===== config.mk =====
export PLATFORM = asap7
export DESIGN_NAME = id_stage_q_flat
export DESIGN_NICKNAME = d
export VERILOG_FILES = /design/src/rtl/id_pkg.sv /design/src/rtl/id_stage_q_if.sv /design/src/rtl/id_regsel.sv /design/src/rtl/id_stage_q.sv /design/src/flat_wrapper.sv
export SDC_FILE = /design/constraint.sdc
export NUM_CORES = 1
export LEC_CHECK = 0
export BUFFER_PORTS_ARGS = -buffer_cell BUFx2_ASAP7_75t_R
export CAP_MARGIN = 10
export CORE_ASPECT_RATIO = 1.1
export CORE_UTILIZATION = 58
export CORNER = BC
export CTS_CLUSTER_DIAMETER = 10
export DETAILED_ROUTE_END_ITERATION = 12
export PLACE_DENSITY = 0.83
export SETUP_SLACK_MARGIN = 40.0
export SYNTH_ARGS = -nofsm -noshare
export SYNTH_HDL_FRONTEND = slang
export SYNTH_SLANG_ARGS = --single-unit

===== constraint.sdc =====
# times in ps, capacitances in fF
create_clock -name clk -period 480 [get_ports clk]
set_input_delay 24 -clock clk [delete_from_list [all_inputs] [get_ports clk]]
set_output_delay 24 -clock clk [all_outputs]
set_load 10 [all_outputs]

===== src/rtl/id_pkg.sv =====
// Shared decode constants, queue-entry layout and output-register type for the
// instruction-decode stage and its operand-use decoder.
package id_pkg;

  localparam int XLEN    = 32;
  localparam int ENTRY_W = XLEN + XLEN + 1;

  // Queue entry layout: {pc, inst, in_delay}, delay flag in bit 0.
  localparam int ENT_DLY_OFF  = 0;
  localparam int ENT_INST_OFF = 1;
  localparam int ENT_PC_OFF   = 1 + XLEN;

  // Primary opcodes (inst[31:26])
  localparam logic [5:0] OP_SPECIAL = 6'h00;
  localparam logic [5:0] OP_REGIMM  = 6'h01;
  localparam logic [5:0] OP_J       = 6'h02;
  localparam logic [5:0] OP_JAL     = 6'h03;
  localparam logic [5:0] OP_BEQ     = 6'h04;
  localparam logic [5:0] OP_BNE     = 6'h05;
  localparam logic [5:0] OP_BLEZ    = 6'h06;
  localparam logic [5:0] OP_BGTZ    = 6'h07;
  localparam logic [5:0] OP_ADDI    = 6'h08;
  localparam logic [5:0] OP_ADDIU   = 6'h09;
  localparam logic [5:0] OP_SLTI    = 6'h0A;
  localparam logic [5:0] OP_SLTIU   = 6'h0B;
  localparam logic [5:0] OP_ANDI    = 6'h0C;
  localparam logic [5:0] OP_ORI     = 6'h0D;
  localparam logic [5:0] OP_XORI    = 6'h0E;
  localparam logic [5:0] OP_LUI     = 6'h0F;
  localparam logic [5:0] OP_LB      = 6'h20;
  localparam logic [5:0] OP_LH      = 6'h21;
  localparam logic [5:0] OP_LWL     = 6'h22;
  localparam logic [5:0] OP_LW      = 6'h23;
  localparam logic [5:0] OP_LBU     = 6'h24;
  localparam logic [5:0] OP_LHU     = 6'h25;
  localparam logic [5:0] OP_LWR     = 6'h26;
  localparam logic [5:0] OP_SB      = 6'h28;
  localparam logic [5:0] OP_SH      = 6'h29;
  localparam logic [5:0] OP_SWL     = 6'h2A;
  localparam logic [5:0] OP_SW      = 6'h2B;
  localparam logic [5:0] OP_SWR     = 6'h2E;

  // SPECIAL function codes (inst[5:0])
  localparam logic [5:0] F_SLL     = 6'h00;
  localparam logic [5:0] F_SRL     = 6'h02;
  localparam logic [5:0] F_SRA     = 6'h03;
  localparam logic [5:0] F_JR      = 6'h08;
  localparam logic [5:0] F_JALR    = 6'h09;
  localparam logic [5:0] F_SYSCALL = 6'h0C;
  localparam logic [5:0] F_BREAK   = 6'h0D;
  localparam logic [5:0] F_MFHI    = 6'h10;
  localparam logic [5:0] F_MTHI    = 6'h11;
  localparam logic [5:0] F_MFLO    = 6'h12;
  localparam logic [5:0] F_MTLO    = 6'h13;

  typedef struct packed {
    logic [XLEN-1:0] pc;
    logic [XLEN-1:0] inst;
    logic [XLEN-1:0] src1;
    logic [XLEN-1:0] src2;
    logic            in_delay;
  } ex_reg_t;

  function automatic logic [31:0] bswap32(input logic [31:0] w);
    return {w[7:0], w[15:8], w[23:16], w[31:24]};
  endfunction

endpackage


===== src/rtl/id_stage_q_if.sv =====
// Fetch-side and execute-side handshake bundle of the decode stage.
// Both sides: a beat transfers on a rising edge where valid && ready; the
// producer holds valid and payload stable until that edge, ready may depend on state only.
interface id_stage_q_if;

  logic        if_valid;
  logic        if_ready;
  logic [31:0] if_pc;
  logic [31:0] if_inst;
  logic        if_in_delay;

  logic        ex_valid;
  logic        ex_ready;
  logic [31:0] ex_pc;
  logic [31:0] ex_inst;
  logic [31:0] ex_src1;
  logic [31:0] ex_src2;
  logic        ex_in_delay;

  modport slave (
    input  if_valid, if_pc, if_inst, if_in_delay,
    output if_ready,
    output ex_valid, ex_pc, ex_inst, ex_src1, ex_src2, ex_in_delay,
    input  ex_ready
  );

  modport master (
    output if_valid, if_pc, if_inst, if_in_delay,
    input  if_ready,
    input  ex_valid, ex_pc, ex_inst, ex_src1, ex_src2, ex_in_delay,
    output ex_ready
  );

endinterface


===== src/rtl/id_regsel.sv =====
// Operand-use decode: tells whether an instruction reads rs (rreg1) and rt (rreg2).
// Only opcode and funct matter; the register fields are ignored here.
module id_regsel
  import id_pkg::*;
(
  input  logic [31:0] inst,
  output logic        rreg1,
  output logic        rreg2
);

  logic [5:0] op;
  logic [5:0] funct;
  logic       unused_fields;

  assign op            = inst[31:26];
  assign funct         = inst[5:0];
  assign unused_fields = ^inst[25:6];

  always_comb begin
    rreg1 = 1'b0;
    rreg2 = 1'b0;
    case (op)
      OP_SPECIAL: begin
        case (funct)
          F_SLL, F_SRL, F_SRA:                 rreg2 = 1'b1;
          F_JR, F_JALR, F_MTHI, F_MTLO:        rreg1 = 1'b1;
          F_MFHI, F_MFLO, F_SYSCALL, F_BREAK: begin
            rreg1 = 1'b0;
            rreg2 = 1'b0;
          end
          default: begin
            rreg1 = 1'b1;
            rreg2 = 1'b1;
          end
        endcase
      end
      OP_REGIMM, OP_BLEZ, OP_BGTZ:             rreg1 = 1'b1;
      OP_BEQ, OP_BNE: begin
        rreg1 = 1'b1;
        rreg2 = 1'b1;
      end
      OP_ADDI, OP_ADDIU, OP_SLTI, OP_SLTIU,
      OP_ANDI, OP_ORI, OP_XORI:                rreg1 = 1'b1;
      OP_LB, OP_LH, OP_LW, OP_LBU, OP_LHU:     rreg1 = 1'b1;
      // Unaligned loads merge into the old rt value, so they read it too.
      OP_LWL, OP_LWR, OP_SB, OP_SH, OP_SWL, OP_SW, OP_SWR: begin
        rreg1 = 1'b1;
        rreg2 = 1'b1;
      end
      default: begin
        rreg1 = 1'b0;
        rreg2 = 1'b0;
      end
    endcase
  end

endmodule


===== src/rtl/id_stage_q.sv =====
// Decode stage: small instruction queue, operand read with forwarding and
// load-use stall, and a registered valid/ready output toward execute.
module id_stage_q
  import id_pkg::*;
#(
  parameter int DEPTH      = 4,
  parameter int NFWD       = 2,
  parameter int BIG_ENDIAN = 1
) (
  input  logic                   clk,
  input  logic                   rst_n,
  id_stage_q_if.slave            bus,
  input  logic                   flush,
  output logic [4:0]             ra1,
  output logic [4:0]             ra2,
  input  logic [31:0]            rd1,
  input  logic [31:0]            rd2,
  input  logic [NFWD-1:0]        fwd_wreg,
  input  logic [NFWD-1:0]        fwd_mreg,
  input  logic [5*NFWD-1:0]      fwd_wa,
  input  logic [32*NFWD-1:0]     fwd_wd,
  output logic [$clog2(DEPTH):0] occupancy,
  output logic [15:0]            stall_cnt
);

  localparam int AW = $clog2(DEPTH);
  localparam int CW = AW + 1;
  localparam logic [CW-1:0] FULL_CNT = CW'(DEPTH);

  logic [ENTRY_W-1:0] mem_q [DEPTH];
  logic [ENTRY_W-1:0] mem_d [DEPTH];
  logic [AW-1:0]      wr_ptr_q, wr_ptr_d;
  logic [AW-1:0]      rd_ptr_q, rd_ptr_d;
  logic [CW-1:0]      cnt_q, cnt_d;
  ex_reg_t            ex_q, ex_d;
  logic               ex_valid_q, ex_valid_d;
  logic [15:0]        stall_cnt_q, stall_cnt_d;

  logic               empty;
  logic               push;
  logic               pop;
  logic               stall;
  logic [ENTRY_W-1:0] head;
  logic [ENTRY_W-1:0] new_entry;
  logic [31:0]        in_inst;
  logic [31:0]        head_inst;
  logic               rreg1_raw, rreg2_raw;
  logic               rreg1, rreg2;
  logic [31:0]        src1, src2;
  logic               hit1, hit2;
  logic               ld1, ld2;

  assign empty     = (cnt_q == '0);
  assign head      = mem_q[rd_ptr_q];
  assign head_inst = empty ? 32'h0 : head[ENT_INST_OFF +: 32];
  assign in_inst   = (BIG_ENDIAN != 0) ? bswap32(bus.if_inst) : bus.if_inst;

  assign bus.if_ready = rst_n && (cnt_q < FULL_CNT);
  assign push         = bus.if_valid && bus.if_ready;

  id_regsel u_regsel (
    .inst  (head_inst),
    .rreg1 (rreg1_raw),
    .rreg2 (rreg2_raw)
  );

  assign rreg1 = rreg1_raw && !empty;
  assign rreg2 = rreg2_raw && !empty;
  assign ra1   = head_inst[25:21];
  assign ra2   = head_inst[20:16];

  // Lowest-index matching source wins; only that source's load flag can stall.
  always_comb begin
    src1 = rd1;
    src2 = rd2;
    hit1 = 1'b0;
    hit2 = 1'b0;
    ld1  = 1'b0;
    ld2  = 1'b0;
    for (int i = 0; i < NFWD; i++) begin
      if (!hit1 && fwd_wreg[i] && (fwd_wa[i*5 +: 5] == ra1)) begin
        hit1 = 1'b1;
        src1 = fwd_wd[i*32 +: 32];
        ld1  = fwd_mreg[i];
      end
      if (!hit2 && fwd_wreg[i] && (fwd_wa[i*5 +: 5] == ra2)) begin
        hit2 = 1'b1;
        src2 = fwd_wd[i*32 +: 32];
        ld2  = fwd_mreg[i];
      end
    end
    if (!rreg1 || (ra1 == 5'd0)) begin
      src1 = 32'h0;
      ld1  = 1'b0;
    end
    if (!rreg2 || (ra2 == 5'd0)) begin
      src2 = 32'h0;
      ld2  = 1'b0;
    end
  end

  assign stall = !empty && (ld1 || ld2);
  assign pop   = !empty && !stall && (!ex_valid_q || bus.ex_ready);

  always_comb begin
    new_entry                         = '0;
    new_entry[ENT_PC_OFF +: 32]       = bus.if_pc;
    new_entry[ENT_INST_OFF +: 32]     = in_inst;
    new_entry[ENT_DLY_OFF]            = bus.if_in_delay;
  end

  always_comb begin
    mem_d       = mem_q;
    wr_ptr_d    = wr_ptr_q;
    rd_ptr_d    = rd_ptr_q;
    cnt_d       = cnt_q;
    ex_d        = ex_q;
    ex_valid_d  = ex_valid_q;
    stall_cnt_d = stall_cnt_q;

    if (stall && (stall_cnt_q != 16'hFFFF)) begin
      stall_cnt_d = stall_cnt_q + 16'd1;
    end

    if (flush) begin
      wr_ptr_d   = '0;
      rd_ptr_d   = '0;
      cnt_d      = '0;
      ex_valid_d = 1'b0;
    end else begin
      if (push) begin
        mem_d[wr_ptr_q] = new_entry;
        wr_ptr_d        = wr_ptr_q + AW'(1);
      end
      if (pop) begin
        rd_ptr_d      = rd_ptr_q + AW'(1);
        ex_d.pc       = head[ENT_PC_OFF +: 32];
        ex_d.inst     = head_inst;
        ex_d.src1     = src1;
        ex_d.src2     = src2;
        ex_d.in_delay = head[ENT_DLY_OFF];
        ex_valid_d    = 1'b1;
      end else if (ex_valid_q && bus.ex_ready) begin
        ex_valid_d = 1'b0;
      end
      cnt_d = cnt_q + CW'(push) - CW'(pop);
    end
  end

  // Queue storage carries no reset; occupancy and pointers guard its contents.
  always_ff @(posedge clk) begin
    mem_q <= mem_d;
  end

  always_ff @(posedge clk) begin
    if (!rst_n) begin
      wr_ptr_q    <= '0;
      rd_ptr_q    <= '0;
      cnt_q       <= '0;
      ex_q        <= '0;
      ex_valid_q  <= 1'b0;
      stall_cnt_q <= 16'h0;
    end else begin
      wr_ptr_q    <= wr_ptr_d;
      rd_ptr_q    <= rd_ptr_d;
      cnt_q       <= cnt_d;
      ex_q        <= ex_d;
      ex_valid_q  <= ex_valid_d;
      stall_cnt_q <= stall_cnt_d;
    end
  end

  assign bus.ex_valid    = ex_valid_q;
  assign bus.ex_pc       = ex_q.pc;
  assign bus.ex_inst     = ex_q.inst;
  assign bus.ex_src1     = ex_q.src1;
  assign bus.ex_src2     = ex_q.src2;
  assign bus.ex_in_delay = ex_q.in_delay;
  assign occupancy       = cnt_q;
  assign stall_cnt       = stall_cnt_q;

endmodule


===== src/flat_wrapper.sv =====
// flat-port wrapper written by rule: the top's interface ports become plain ports
module id_stage_q_flat import id_pkg::*;
#(
  parameter int DEPTH      = 4,
  parameter int NFWD       = 2,
  parameter int BIG_ENDIAN = 1
)
  (clk, rst_n, flush, ra1, ra2, rd1, rd2, fwd_wreg, fwd_mreg, fwd_wa, fwd_wd, occupancy, stall_cnt, bus_if_valid, bus_if_pc, bus_if_inst, bus_if_in_delay, bus_if_ready, bus_ex_valid, bus_ex_pc, bus_ex_inst, bus_ex_src1, bus_ex_src2, bus_ex_in_delay, bus_ex_ready);
  id_stage_q_if bus_i ();
  input  logic clk;
  input  logic rst_n;
  input  logic flush;
  output logic [4:0] ra1;
  output logic [4:0] ra2;
  input  logic [31:0] rd1;
  input  logic [31:0] rd2;
  input  logic [NFWD-1:0] fwd_wreg;
  input  logic [NFWD-1:0] fwd_mreg;
  input  logic [5*NFWD-1:0] fwd_wa;
  input  logic [32*NFWD-1:0] fwd_wd;
  output logic [$clog2(DEPTH):0] occupancy;
  output logic [15:0] stall_cnt;
  input wire logic [$bits(bus_i.if_valid)-1:0] bus_if_valid;
  input wire logic [$bits(bus_i.if_pc)-1:0] bus_if_pc;
  input wire logic [$bits(bus_i.if_inst)-1:0] bus_if_inst;
  input wire logic [$bits(bus_i.if_in_delay)-1:0] bus_if_in_delay;
  output wire logic [$bits(bus_i.if_ready)-1:0] bus_if_ready;
  output wire logic [$bits(bus_i.ex_valid)-1:0] bus_ex_valid;
  output wire logic [$bits(bus_i.ex_pc)-1:0] bus_ex_pc;
  output wire logic [$bits(bus_i.ex_inst)-1:0] bus_ex_inst;
  output wire logic [$bits(bus_i.ex_src1)-1:0] bus_ex_src1;
  output wire logic [$bits(bus_i.ex_src2)-1:0] bus_ex_src2;
  output wire logic [$bits(bus_i.ex_in_delay)-1:0] bus_ex_in_delay;
  input wire logic [$bits(bus_i.ex_ready)-1:0] bus_ex_ready;
  assign bus_i.if_valid = bus_if_valid;
  assign bus_i.if_pc = bus_if_pc;
  assign bus_i.if_inst = bus_if_inst;
  assign bus_i.if_in_delay = bus_if_in_delay;
  assign bus_if_ready = bus_i.if_ready;
  assign bus_ex_valid = bus_i.ex_valid;
  assign bus_ex_pc = bus_i.ex_pc;
  assign bus_ex_inst = bus_i.ex_inst;
  assign bus_ex_src1 = bus_i.ex_src1;
  assign bus_ex_src2 = bus_i.ex_src2;
  assign bus_ex_in_delay = bus_i.ex_in_delay;
  assign bus_i.ex_ready = bus_ex_ready;
  id_stage_q #(.DEPTH(DEPTH), .NFWD(NFWD), .BIG_ENDIAN(BIG_ENDIAN)) u_core (.clk(clk), .rst_n(rst_n), .bus(bus_i), .flush(flush), .ra1(ra1), .ra2(ra2), .rd1(rd1), .rd2(rd2), .fwd_wreg(fwd_wreg), .fwd_mreg(fwd_mreg), .fwd_wa(fwd_wa), .fwd_wd(fwd_wd), .occupancy(occupancy), .stall_cnt(stall_cnt));
endmodule

### Word level (Yosys, flattened, before mapping)

Index checks and enable logic that the tools add are counted.

| storage, ports and cells | value |
|---|---|
| register bits | 413 |
| input bits | 212 |
| output and inout bits | 160 |
| word-level logic and storage cells | 133 |

| cells by class | value |
|---|---|
| $add $sub $neg | 5 |
| $lt $le $gt $ge | 4 |
| equal/unequal tests | 39 |
| mux-type cells | 27 |
| bitwise logic cells | 4 |
| reduce and logical (&&, ||, !) cells | 40 |

Operators with widths:

| kind | count |
|---|---|
| 260-bit bitwise mux | 1 |
| 32-bit two-way mux | 7 |
| 65-bit two-way mux | 3 |
| 65-bit binary-select mux with 2-bit select | 1 |
| 65-bit demux with 2-bit select | 1 |
| 6-bit == test (second input constant) | 12 |
| 6-bit by 4-bit == test with 1-bit output (second input constant) | 11 |
| 6-bit by 3-bit == test with 1-bit output (second input constant) | 4 |
| 6-bit by 5-bit == test with 1-bit output (second input constant) | 4 |
| 24-bit OR reduction | 1 |
| 5-bit == test | 4 |
| 16-bit by 1-bit adder with 16-bit output (second input constant) | 1 |
| 1-bit logical AND | 16 |
| 16-bit inequality test (second input constant) | 1 |
| 6-bit by 2-bit == test with 1-bit output (second input constant) | 2 |
| 6-bit zero test | 2 |
| 1-bit two-way mux | 12 |
| 5-bit zero test | 2 |
| 9-bit OR reduction | 1 |
| 8-bit OR reduction | 1 |
| 1-bit zero test | 7 |
| 7-bit OR reduction | 1 |
| 6-bit by 1-bit == test with 1-bit output (second input constant) | 1 |
| 3-bit greater-or-equal comparator (second input constant) | 2 |
| 13 further kinds | 21 |

### Logic depth before layout (Yosys ltp)

Gate-level depths: netlist of run 1.

| logic depth | value |
|---|---|
| depth after elaboration | 19 |
| depth in mapped cells | 17 |
| mapped depth without buffers | 14 |

### Cells and area by module

A second synthesis of run 1 with hierarchy kept.

| second synthesis, totals | value |
|---|---|
| cell total of the unflattened synthesis | 2447 |
| area, all modules | 296.790 µm² |

By module, submodules not included:

| module | times used | cells each | area each (µm²) | sequential area each (µm²) |
|---|---|---|---|---|
| id_stage_q | 1 | 2419 | 294.370 | 120.431 |
| id_regsel | 1 | 28 | 2.420 | 0.000 |

### Least setup slack after synthesis of run 1

Ideal clock, no wire load.

| timing path | value |
|---|---|
| kind | register -> register |
| start point | register u_core.rd_ptr_q[1] |
| end point | register u_core.cnt_q[1] (netlist: u_core.occupancy[1]) |
| setup time | 15.3 ps |
| data arrival time | 386.0 ps |
| data required time | 464.7 ps |
| path slack | 78.6 ps |
| stages on the path, launching flop included | 16 |
| buffers on the path | 2 |
| clock period less this slack | 401.4 ps |
| cells stage by stage | DFFHQNx1 > INVx1 > BUFx2 > BUFx2 > OA211x2 > OR4x1 > OR5x1 > OAI22x1 > AO211x2 > OA21x2 > AOI221x1 > XNOR2x2 > NOR2x1 > FAx1 > INVx1 > AND3x1 |

| between the ends | value |
|---|---|
| word-level cells in the longest chain between the ends | 19 |
| elaborated cells between the ends (all ways) | 83 |
| those cells by class | add/sub: 1; eq/ne: 38; mux: 16; bitwise: 1; reduce/logical: 27 |

RTL lines:

| what | RTL line | RTL |
|---|---|---|
| start, declared | id_stage_q.sv:33 | `logic [AW-1:0] rd_ptr_q, rd_ptr_d;` |
| start signal, assigned | id_stage_q.sv:165 | `rd_ptr_q <= rd_ptr_d;` |
| 2-bit NOT with 3-bit output (not written as such) (*) | id_stage_q.sv:54 | `assign head = mem_q[rd_ptr_q];` |
| 65-bit binary-select mux with 2-bit select (*) | id_stage_q.sv:54 |  |
| 65-bit two-way mux (not written as such) (*) (2 in a row) | id_stage_q.sv:54 |  |
| 32-bit two-way mux (*) | id_stage_q.sv:55 | `assign head_inst = empty ? 32'h0 : head[ENT_INST_OFF +: 32];` |
| 6-bit by 5-bit == test with 1-bit output (tied with other cells) | id_regsel.sv:24 | `case (funct)` |
| 8-bit OR reduction (no source line) (tied with other cells) | n/a |  |
| 1-bit two-way mux (on tied branches) | id_regsel.sv:24, id_stage_q.sv:81, id_stage_q.sv:86 |  |
| 1-bit case mux with 2 select lines (tied with other cells) | id_regsel.sv:22 | `case (op)` |
| 1-bit logical AND (on tied branches) | n/a |  |
| 1-bit zero test (tied with other cells) | id_stage_q.sv:96 | `if (!rreg2 \|\| (ra2 == 5'd0)) begin` |
| 1-bit logical OR (tied with other cells) | id_stage_q.sv:96 |  |
| 1-bit two-way mux (on tied branches) | id_stage_q.sv:96, id_stage_q.sv:92 |  |
| 1-bit logical OR (*) | id_stage_q.sv:102 | `assign stall = !empty && (ld1 \|\| ld2);` |
| 1-bit logical AND (*) | id_stage_q.sv:102 |  |
| 1-bit zero test (*) | id_stage_q.sv:103 | `assign pop = !empty && !stall && (!ex_valid_q \|\| bus.ex_ready);` |
| 1-bit logical AND (*) (2 in a row) | id_stage_q.sv:103 |  |
| 3-bit by 1-bit subtractor with 3-bit output (*) | id_stage_q.sv:146 | `cnt_d = cnt_q + CW'(push) - CW'(pop);` |
| end signal, assigned | id_stage_q.sv:166 | `cnt_q <= cnt_d;` |
| end, declared | id_stage_q.sv:34 | `logic [CW-1:0] cnt_q, cnt_d;` |

Mark *: on every way between the ends. The rest lies on a longest branch, timed or not. The select of a mux whose other input is x is not followed.
A chain may end at the register's enable or synchronous reset.

### Worst setup path after layout of run 1

Ends and elaborated chain as after synthesis.

==> impl_metrics.yaml, run 1 <==
global_route:
  grt_pass1_vias: 21820
  grt_remaining_overflow: 0
  grt_max_degree: 177
  grtUsageTotal: 0.1382
  grt_pass1_wl_um: 11080
clock_network:
  cts_sinks: 413
  cts-root-buf: "BUFx8"
  clockBufferDepth: 3
  cts_made_buffers: 22
  cts_tree: "built"
  htreeDepth: 1
  insertion_delay_ps: 74
  clk_pin_slew_worst_paths_ps: 16
setup_path:
  path_max_fanout: 37
  reg2reg_depth: 16
  slowest_stage: "DFFHQNx2"
  critical_path_required_ps: 545
  cp-start-kind: "flop"
  critPathKind: "reg -> reg"
  startpoint: "u_core.rd_ptr_q[1]"
  cp_slowest_stage_delay_ps: 50
  crit_path_end_kind: "flop"
  critical_path_buf_inv_count: 5
  regToRegSetupSlack_ps: 53
  reg2reg_to: "u_core.occupancy[1]"
  cp_top_family: "simple AND/OR/NAND/NOR gates"
  worstPathArrival_ps: 492
  crit_path_cell_trace: "INVx5, BUFx10, OA211x2, OR4x1, OR5x1, AND4x1, AO21x1, OA21x2, AOI221x1, BUFx3, XNOR2x2, NOR2x1, FAx1, INVx1, AND3x1, BUFx2"
  cp_num_cells: 16
  r2r_start: "u_core.rd_ptr_q[1]"
pwr:
  power_leakage_nw: 234.2
  p_sw_frac: 0.3118
  p_per_area_nw_per_um2: 10830
  ir_worst_vdd_mv: 6.091
  power_frac_comb: 0.310
  clkPwrFrac: 0.263
  internal_power_mw: 2.658
  seqPwrFrac: 0.427
  p_sw_mw: 1.205
  total_power_mw: 3.863
final_layout:
  fin_util: 0.7086
  fillers: 2339
  multi_input_area_um2: 146.4
  drive_above_1_share: 0.4388
  syn_to_final_growth_pct: 21.13
  fin_area_um2: 356.8
  nets: 3239
  seqCellArea_um2: 120.5
  num_antenna_cells: 0
floorplan:
  initial_core_util: 0.5850
  num_rows: 87
  die_width_um: 23.49
  die_h_um: 25.64
  pin_count: 372
  die-area_um2: 602.2
  core_area_um2: 503.6
detailed_routing:
  drt-wirelength-per-cell_um: 2.250
  firstDrtPassIters: 6
  drc: 0
  wl_m3_um: 3450
  wl_m4_um: 1041
  totalWireLength_um: 7230
  initialDrtViolationCount: 695
  ant_nets: 0
  routed_via_density: 7.530
  num_vias: 24200
  wl_m2_um: 2522
job:
  drv_cap: 0
synth:
  ys_ff_latch: 413
  syn_avg_cell_area_um2: 0.1239
  synthCells: 2378
  yosys_warnings: 1
  ys_types: 42
  synth_area_um2: 294.6
  synth.net_count: 2591
  seq_area_frac_synth: 0.4088
sta:
  fin_worst_skew_ps: 8.518
  min_period_ps: 426.7
  max_freq_mhz: 2344
  setup_viol: 0
  tightest_slew_ps: 246.2
  slew_headroom: 0.2307
  finalHoldViolations: 0
  rsz0062_at_grt: "no"
  tns_ps: 0
  period_share: 0.8889
  drv_slew: 0
hold_path:
  hold_end: "u_core.mem_q[79]"
  whs_path_depth: 5
  hold_class: "in -> reg"
  hp-start: "bus_if_inst[21]"
run_status:
  status: "finished, final reports clean"
placement:
  placed_cell_area_um2: 315.6
  port_buffers: 371
  place_congestion: 0.5615
  post-dp-hpwl_um: 4615
-- timing repair --
action | in CTS | in global routing
cloned | 0 | 1
endpoints found under the setup margin | 38 | 77
endpoints found under the hold margin | 332 | 7
gates resized for setup | 2 | 12
pin swaps | 0 | 2
setup buffers | 0 | 6
hold buffers | 409 | 3
-- synthesized netlist by cell type (all sizes together) --
cell type	instances	share of area
AOI221	2	0.0014
OAI21	27	0.011
OAI22	4	0.0020
MAJ	1	0.00045
OA211	214	0.085
OA221	1	0.00079
NAND3	5	0.0027
INV	285	0.042
AO221	32	0.016
AND3	151	0.045
DFFHQN	413	0.41
OA22	1	0.00049
OR2	62	0.018
OA21	20	0.0069
AO211	2	0.0016
AND2	64	0.019
OR4	5	0.0017
OR3	52	0.015
AOI21	5	0.0020
AOI211	3	0.0018
AO21	328	0.10
BUF	203	0.053
AO32	3	0.0012
NOR2	287	0.085
XNOR2	15	0.0082
AND5	1	0.00040
FA	1	0.00069
OR5	6	0.0024
AO222	32	0.019
NOR3	3	0.0016
NAND2	138	0.041
AND4	5	0.0017
AOI22	2	0.00099
AO22	2	0.00089
OA31	2	0.0015
OA33	1	0.00049
-- logic make-up (layout without fill, tap and decap cells) --
group | after synthesis | count (layout) | share of synthesized area
buf+inv | 488 | 1150 | 0.09537
simple gates | 779 | 779 | 0.2347
compound gates | 681 | 681 | 0.2518
fa+ha+maj | 2 | 2 | 0.001138
flops | 413 | 413 | 0.4088
xor+xnor | 15 | 15 | 0.008166
-- worst max-delay path by stage --
stage,to,slack (ps)
floorplan,u_core.occupancy[1],79
global placement,u_core.bus.ex_src2[21],32
detailed placement,u_core.bus.ex_src2[17],29
CTS,u_core.bus.ex_inst[2],46
global route,u_core.occupancy[1],40
finish,u_core.occupancy[1],53
-- cells in the final DEF, fill, tap and decap left out, drive strengths merged, types with 4 or more instances in the layout --
cell and instances:
BUF 861, DFFHQN 413, AO21 328, NOR2 287
INV 287, OA211 214, AND3 151, NAND2 138
AND2 64, OR2 62, OR3 52, AO222 32
AO221 32, OAI21 27, OA21 20, XNOR2 15
OR5 6, NAND3 5, AOI21 5, OR4 5
AND4 5, OAI22 4
-- worst reg2reg max path, delay by kind of cell (launching register included) --
kind | cells | stage delay [ps]
adders and majority gates | 1 | 30
xor gates and xnor gates | 1 | 29
and+or+nand+nor | 5 | 105
AOI/OAI and AO/OA | 4 | 105
buffers and inverters | 5 | 103
DFF | 1 | 50
-- area by class of cell --
type | count | share of cell area
Timing Repair Buffer | 827 | 0.1746
Tap cell | 174 | 0.01422
Sequential cell | 413 | 0.3376
Inverter | 285 | 0.03514
Clock buffer | 34 | 0.02566
Clock inverter | 4 | 0.002533
Multi-Input combinational cell | 1477 | 0.4102
-- layer usage --
| metal | up-vias | GRT usage |
|---|---|---|
| M7 | - | 0 |
| M6 | 0 | 0 |
| M5 | 2 | 0.02624 |
| M4 | 231 | 0.04802 |
| M3 | 1954 | 0.2832 |
| M2 | 12730 | 0.3150 |
| M1 | 9291 | - |
-- registers in the layout, indices dropped and copies added (netlist names) --
name,cells
u_core.bus.ex_in_delay,1
u_core.bus.ex_inst,32
u_core.bus.ex_pc,32
u_core.bus.ex_src1,32
u_core.bus.ex_src2,32
u_core.bus.ex_valid,1
u_core.mem_q,260
u_core.occupancy,3
u_core.rd_ptr_q,2
u_core.stall_cnt,16
u_core.wr_ptr_q,2
-- power by group through the flow --
stage               sequential, mW  combinational (mW)  clock (mW)
finish                        1.65                1.20        1.02
floorplan                     1.68               0.937           0
global route                  1.66                1.24        1.05
CTS                           1.65                1.17        1.02
detailed placement            1.69                1.08           0
global placement              1.69                1.07           0
-- through the flow --
stage	hold WS, ps	worst slack [ps]	instances
5_1_grt	0.4200	40.13	3214
4_1_cts	0.02517	45.89	3204
2_1_floorplan	27.58	78.63	2378
3_5_place_dp	39.90	28.67	2757
3_3_place_gp	39.28	32.40	2757
6_report	2.877	53.31	3214
Power figures use the tool's default switching activity.
==> run 2, diff against run 1 <==
CTS_BUF_LIST = BUFx4_ASAP7_75t_R BUFx8_ASAP7_75t_R BUFx16f_ASAP7_75t_R   (was not set)
RECOVER_POWER = 25   (was not set)
==> impl_metrics.yaml, run 2 (synthesis results as in run 1) <==
setup_path:
  cp-start-kind: "flop"
  path_max_fanout: 43
  crit_path_end_kind: "flop"
  critical_path_required_ps: 540
  worstPathArrival_ps: 499
  critPathKind: "reg -> reg"
floorplan:
  initial_core_util: 0.5850
  pin_count: 372
  num_rows: 87
  core_area_um2: 503.6
  die_width_um: 23.49
  die-area_um2: 602.2
  die_h_um: 25.64
detailed_routing:
  wl_m4_um: 1062
  firstDrtPassIters: 5
  initialDrtViolationCount: 649
  num_vias: 24040
  wl_m2_um: 2478
  drt-wirelength-per-cell_um: 2.250
  topRoutingLayerUsed: "M6"
  wl_m3_um: 3456
  routed_via_density: 7.484
  drc: 0
  totalWireLength_um: 7226
  ant_nets: 0
final_layout:
  drive_above_1_share: 0.4384
  fillers: 2353
  fin_util: 0.7067
  num_antenna_cells: 0
  final_common_cell: "BUFx2"
  layout_common_cells: "781 x BUFx2, 411 x DFFHQNx1, 285 x NOR2x1"
  nets: 3237
  top_register: "u_core.mem_q"
  largest_reg_flops: 260
  syn_to_final_growth_pct: 20.80
sta:
  tightest_slew_ps: 423.1
  setup_viol: 0
  fin_worst_skew_ps: 8.904
  period_share: 0.9139
  min_period_ps: 438.7
  finalHoldViolations: 0
  tns_ps: 0
  slew_headroom: -0.3223
  max_freq_mhz: 2280
  rsz0062_at_grt: "yes"
  drv_slew: 113
pwr:
  power_frac_comb: 0.315
  p_sw_frac: 0.3158
  seqPwrFrac: 0.432
  p_sw_mw: 1.205
  power_leakage_nw: 232.8
  internal_power_mw: 2.611
  p_per_area_nw_per_um2: 10720
  clkPwrFrac: 0.253
  ir_worst_vdd_mv: 5.819
run_status:
  violations: "slew limit"
  status: "finished, violations left"
global_route:
  grt_pass1_wl_um: 11140
  grt_pass1_vias: 21920
  grt_remaining_overflow: 0
  grt_max_degree: 177
  grtUsageTotal: 0.1390
clock_network:
  cts_made_buffers: 22
  htreeDepth: 1
  cts-root-buf: "BUFx8"
  insertion_delay_ps: 73
  clk_pin_slew_worst_paths_ps: 16
  cts_sinks: 413
  cts_tree: "built"
  clockBufferDepth: 3
placement:
  post-dp-hpwl_um: 4615
  port_buffers: 371
  place_congestion: 0.5615
job:
  drv_cap: 0
hold_path:
  hold_class: "in -> reg"
[run 2: cell count changes in the layout (fill, tap and decap cells not counted)]
| cell | change |
|---|---|
| BUFx2 | -5 |
| BUFx4 | +4 |
| BUFx12 | -3 |
| BUFx16f | +3 |
| BUFx24 | -3 |
| INVx2 | +3 |
| BUFx4f | -2 |
| BUFx8 | +2 |
| AND2x2 | +1 |
| AND2x4 | -1 |
| BUFx10 | -1 |
[run 2: layout make-up]
type                            count  area [um^2]  area share
Timing Repair Buffer              825        62.04      0.1743
Clock buffer                       31        8.340     0.02343
Clock inverter                      7        1.079    0.003032
Multi-Input combinational cell   1477        146.3      0.4112
Sequential cell                   413        120.5      0.3385
Inverter                          285        12.54     0.03523
Tap cell                          174        5.074     0.01426
[run 2: worst paths after layout]
kind | start | endpoint | slack (ps) | depth (start not counted)
worst max register to register | u_core.rd_ptr_q[1] | u_core.bus.ex_src2[17] | 41 | 14
worst max-delay path | u_core.rd_ptr_q[1] | u_core.bus.ex_src2[17] | 41 | 14
worst min-delay path | bus_if_inst[18] | u_core.mem_q[76] | 4 | 5
worst min register to register | u_core.stall_cnt[5] | u_core.stall_cnt[5] | 48 | 2
[run 2: routing by layer]
layer	track usage	vias up
M1	-	9287
M2	0.3163	12510
M3	0.2871	1973
M4	0.04604	256
M5	0.02657	10
M6	0	0
M7	0	-
[run 2: critical path, cell delays in order (launching register included)]
cell,delay [ps]
DFFHQNx2,54
INVx5,19
BUFx6f,28
OA211x2,40
OR4x1,32
OR5x1,30
AND4x1,14
AO21x1,15
OA21x2,20
AOI221x1,21
BUFx3,22
AND2x2,30
BUFx6f,27
AND3x1,25
OR2x2,15
[run 2: power groups by stage]
| stage | clock [mW] | combinational, mW | sequential [mW] |
|---|---|---|---|
| detailed placement | 0 | 1.08 | 1.69 |
| global placement | 0 | 1.07 | 1.69 |
| CTS | 0.968 | 1.18 | 1.65 |
| global route | 1.00 | 1.24 | 1.66 |
| finish | 0.966 | 1.20 | 1.65 |
| floorplan | 0 | 0.937 | 1.68 |
[run 2: what timing repair did]
action / 4_1_cts / 5_1_grt
pin swaps: 0 / 2
resized for setup: 2 / 10
hold buffers: 411 / 0
hold endpoints to repair: 332 / 0
endpoints found under the setup margin: 44 / 77
setup buffers: 0 / 5
cloned: 0 / 1
[run 2: per-stage QoR]
| stage | total power, mW | worst slack, ps | instance area, um^2 | std cells | hold slack, ps |
|---|---|---|---|---|---|
| floorplan | 2.621 | 78.63 | 294.6 | 2378 | 27.58 |
| global placement | 2.758 | 32.40 | 315.6 | 2757 | 39.28 |
| detailed placement | 2.770 | 28.67 | 315.6 | 2757 | 39.90 |
| CTS | 3.797 | 44.23 | 355.0 | 3206 | 0.3418 |
| global route | 3.899 | 33.34 | 355.9 | 3212 | 0.4646 |
| finish | 3.816 | 41.35 | 355.9 | 3212 | 3.708 |
==> run 3, diff against run 2 <==
GPL_TIMING_DRIVEN = 0   (was not set)
==> impl_metrics.yaml, run 3 (synthesis results as in run 1) <==
run_status:
  status: "finished, final reports clean"
final_layout:
  fillers: 2446
  multi_input_area_um2: 146.1
  layout_common_cells: "928 x BUFx2, 413 x DFFHQNx1, 287 x NOR2x1"
  largest_reg_flops: 260
  nets: 3367
  drive_above_1_share: 0.4590
  syn_to_final_growth_pct: 23.63
  top_register: "u_core.mem_q"
  num_antenna_cells: 0
  seqCellArea_um2: 120.4
  fin_cells: 3344
  final_common_cell: "BUFx2"
setup_path:
  path_max_fanout: 10
  reg2reg_depth: 16
  reg2reg_to: "u_core.bus.ex_pc[0]"
  crit_path_cell_trace: "INVx1, BUFx2, BUFx2, OA211x2, OR4x1, OR5x1, OAI22x1, AO211x2, OA21x2, AOI221x1, BUFx6f, NAND2x2, BUFx6f, BUFx3, OR3x1, OA211x2"
  cp-start-kind: "flop"
  cp_num_cells: 16
  slowest_stage: "DFFHQNx1"
  worstPathArrival_ps: 483
  cp_top_family: "buffers and inverters"
  cp_slowest_stage_delay_ps: 48
  endpoint: "u_core.bus.ex_pc[0]"
  regToRegSetupSlack_ps: 57
  critPathKind: "reg -> reg"
  critical_path_required_ps: 540
  r2r_start: "u_core.rd_ptr_q[1]"
  crit_path_end_kind: "flop"
  startpoint: "u_core.rd_ptr_q[1]"
  critical_path_buf_inv_count: 6
clock_network:
  cts_tree: "built"
  cts-resized-gates: 0
  cts_made_buffers: 22
  cts-root-buf: "BUFx8"
  insertion_delay_ps: 71
  clockBufferDepth: 3
  htreeDepth: 1
  clk_pin_slew_worst_paths_ps: 16
  cts_sinks: 413
detailed_routing:
  firstDrtPassIters: 5
  drt-wirelength-per-cell_um: 2.428
  num_vias: 25460
  routed_via_density: 7.613
  ant_nets: 0
  totalWireLength_um: 8119
  drc: 0
  initialDrtViolationCount: 616
sta:
  setup_viol: 0
  tns_ps: 0
  min_period_ps: 423.4
  finalHoldViolations: 0
  max_freq_mhz: 2362
  tightest_slew_ps: 53.63
  layout_setup_ws_ps: 56.60
  slew_headroom: 0.8324
  drv_slew: 0
  period_share: 0.8821
  fin_worst_skew_ps: 7.381
  rsz0062_at_grt: "no"
pwr:
  power_leakage_nw: 240.1
  p_per_area_nw_per_um2: 10610
  ir_worst_vdd_mv: 5.840
placement:
  pre_cts_slack_ps: 27.81
  place_congestion: 0.6056
  post-dp-hpwl_um: 5953
  dp.cells: 2920
  port_buffers: 368
global_route:
  m4_usage: 0.04502
  grt_pass1_vias: 23190
  use_m2: 0.3527
  grtUsageTotal: 0.1563
  grt_busiest_layer: "M2"
  grt_remaining_overflow: 0
  grt_use_m3: 0.3355
  grt_max_degree: 28
  grt_pass1_wl_um: 12190
floorplan:
  die_h_um: 25.64
  die_width_um: 23.49
  num_rows: 87
  pin_count: 372
  initial_core_util: 0.5850
  die-area_um2: 602.2
  core_area_um2: 503.6
job:
  drv_cap: 0
hold_path:
  hold_class: "in -> reg"
==> run 3: where the power goes <==
| part | total (mW) | internal, mW | switching (mW) |
|---|---|---|---|
| logic | 1.26 | 0.592 | 0.663 |
| registers | 1.65 | 1.54 | 0.104 |
| clock network | 0.961 | 0.474 | 0.487 |
==> run 3: worst min path at each step <==
stage | from | end | slack [ps] | cells past startpoint
final | fwd_wd[0] | u_core.bus.ex_src2[0] | 1 | 4
after global routing | bus_if_pc[23] | u_core.mem_q[186] | 0.07 | 5
after CTS | fwd_wd[61] | u_core.bus.ex_src1[29] | 0.06 | 4
after detailed placement | bus_if_inst[1] | u_core.mem_q[221] | 44 | 2
after global placement | bus_if_inst[30] | u_core.mem_q[202] | 43 | 2
after floorplan | bus_if_pc[26] | u_core.mem_q[124] | 28 | 1
==> run 3: per-stage QoR <==
step | power, mW | instance area, um^2 | hold slack, ps | utilization
after floorplan | 2.621 | 294.6 | 27.58 | -
after global placement | 2.817 | 326.5 | 43.25 | 0.6483
after detailed placement | 2.829 | 326.5 | 43.53 | 0.6483
after CTS | 3.848 | 364.0 | 0.06395 | 0.7228
after global routing | 3.944 | 364.2 | 0.06976 | 0.7232
final | 3.865 | 364.2 | 1.357 | 0.7232
==> run 3: repair_timing <==
| action | 4_1_cts | 5_1_grt |
|---|---|---|
| setup endpoints to repair | 100 | 0 |
| hold buffers | 379 | 3 |
| endpoints found under the hold margin | 326 | 3 |
| setup buffers | 2 | 0 |
==> run 3: worst reg2reg max path, stage by stage (launching register included) <==
cell and delay [ps]:
DFFHQNx1 48, INVx1 14, BUFx2 25, BUFx2 30, OA211x2 34, OR4x1 37, OR5x1 37, OAI22x1 15
AO211x2 22, OA21x2 19, AOI221x1 17, BUFx6f 20, NAND2x2 15, BUFx6f 20, BUFx3 23, OR3x1 17
OA211x2 20
==> run 3: final cells by class <==
cell class,instances,share of cell area
multi-input combinational,1477,0.4011
clock buffer,27,0.02118
tap,174,0.01393
inverter,285,0.03423
clock inverter,13,0.005244
buffer,203,0.04292
sequential,413,0.3307
timing repair buffer,752,0.1508
==> run 3: layer usage <==
metal | part of all wire | up-vias | routed length (um)
M2 | 0.33 | 13340 | 2686
M1 | - | 9549 | -
M3 | 0.49 | 2332 | 4001
M6 | 0 | 0 | 0
M4 | 0.15 | 237 | 1233
M7 | 0 | - | 0
M5 | 0.024 | 0 | 197
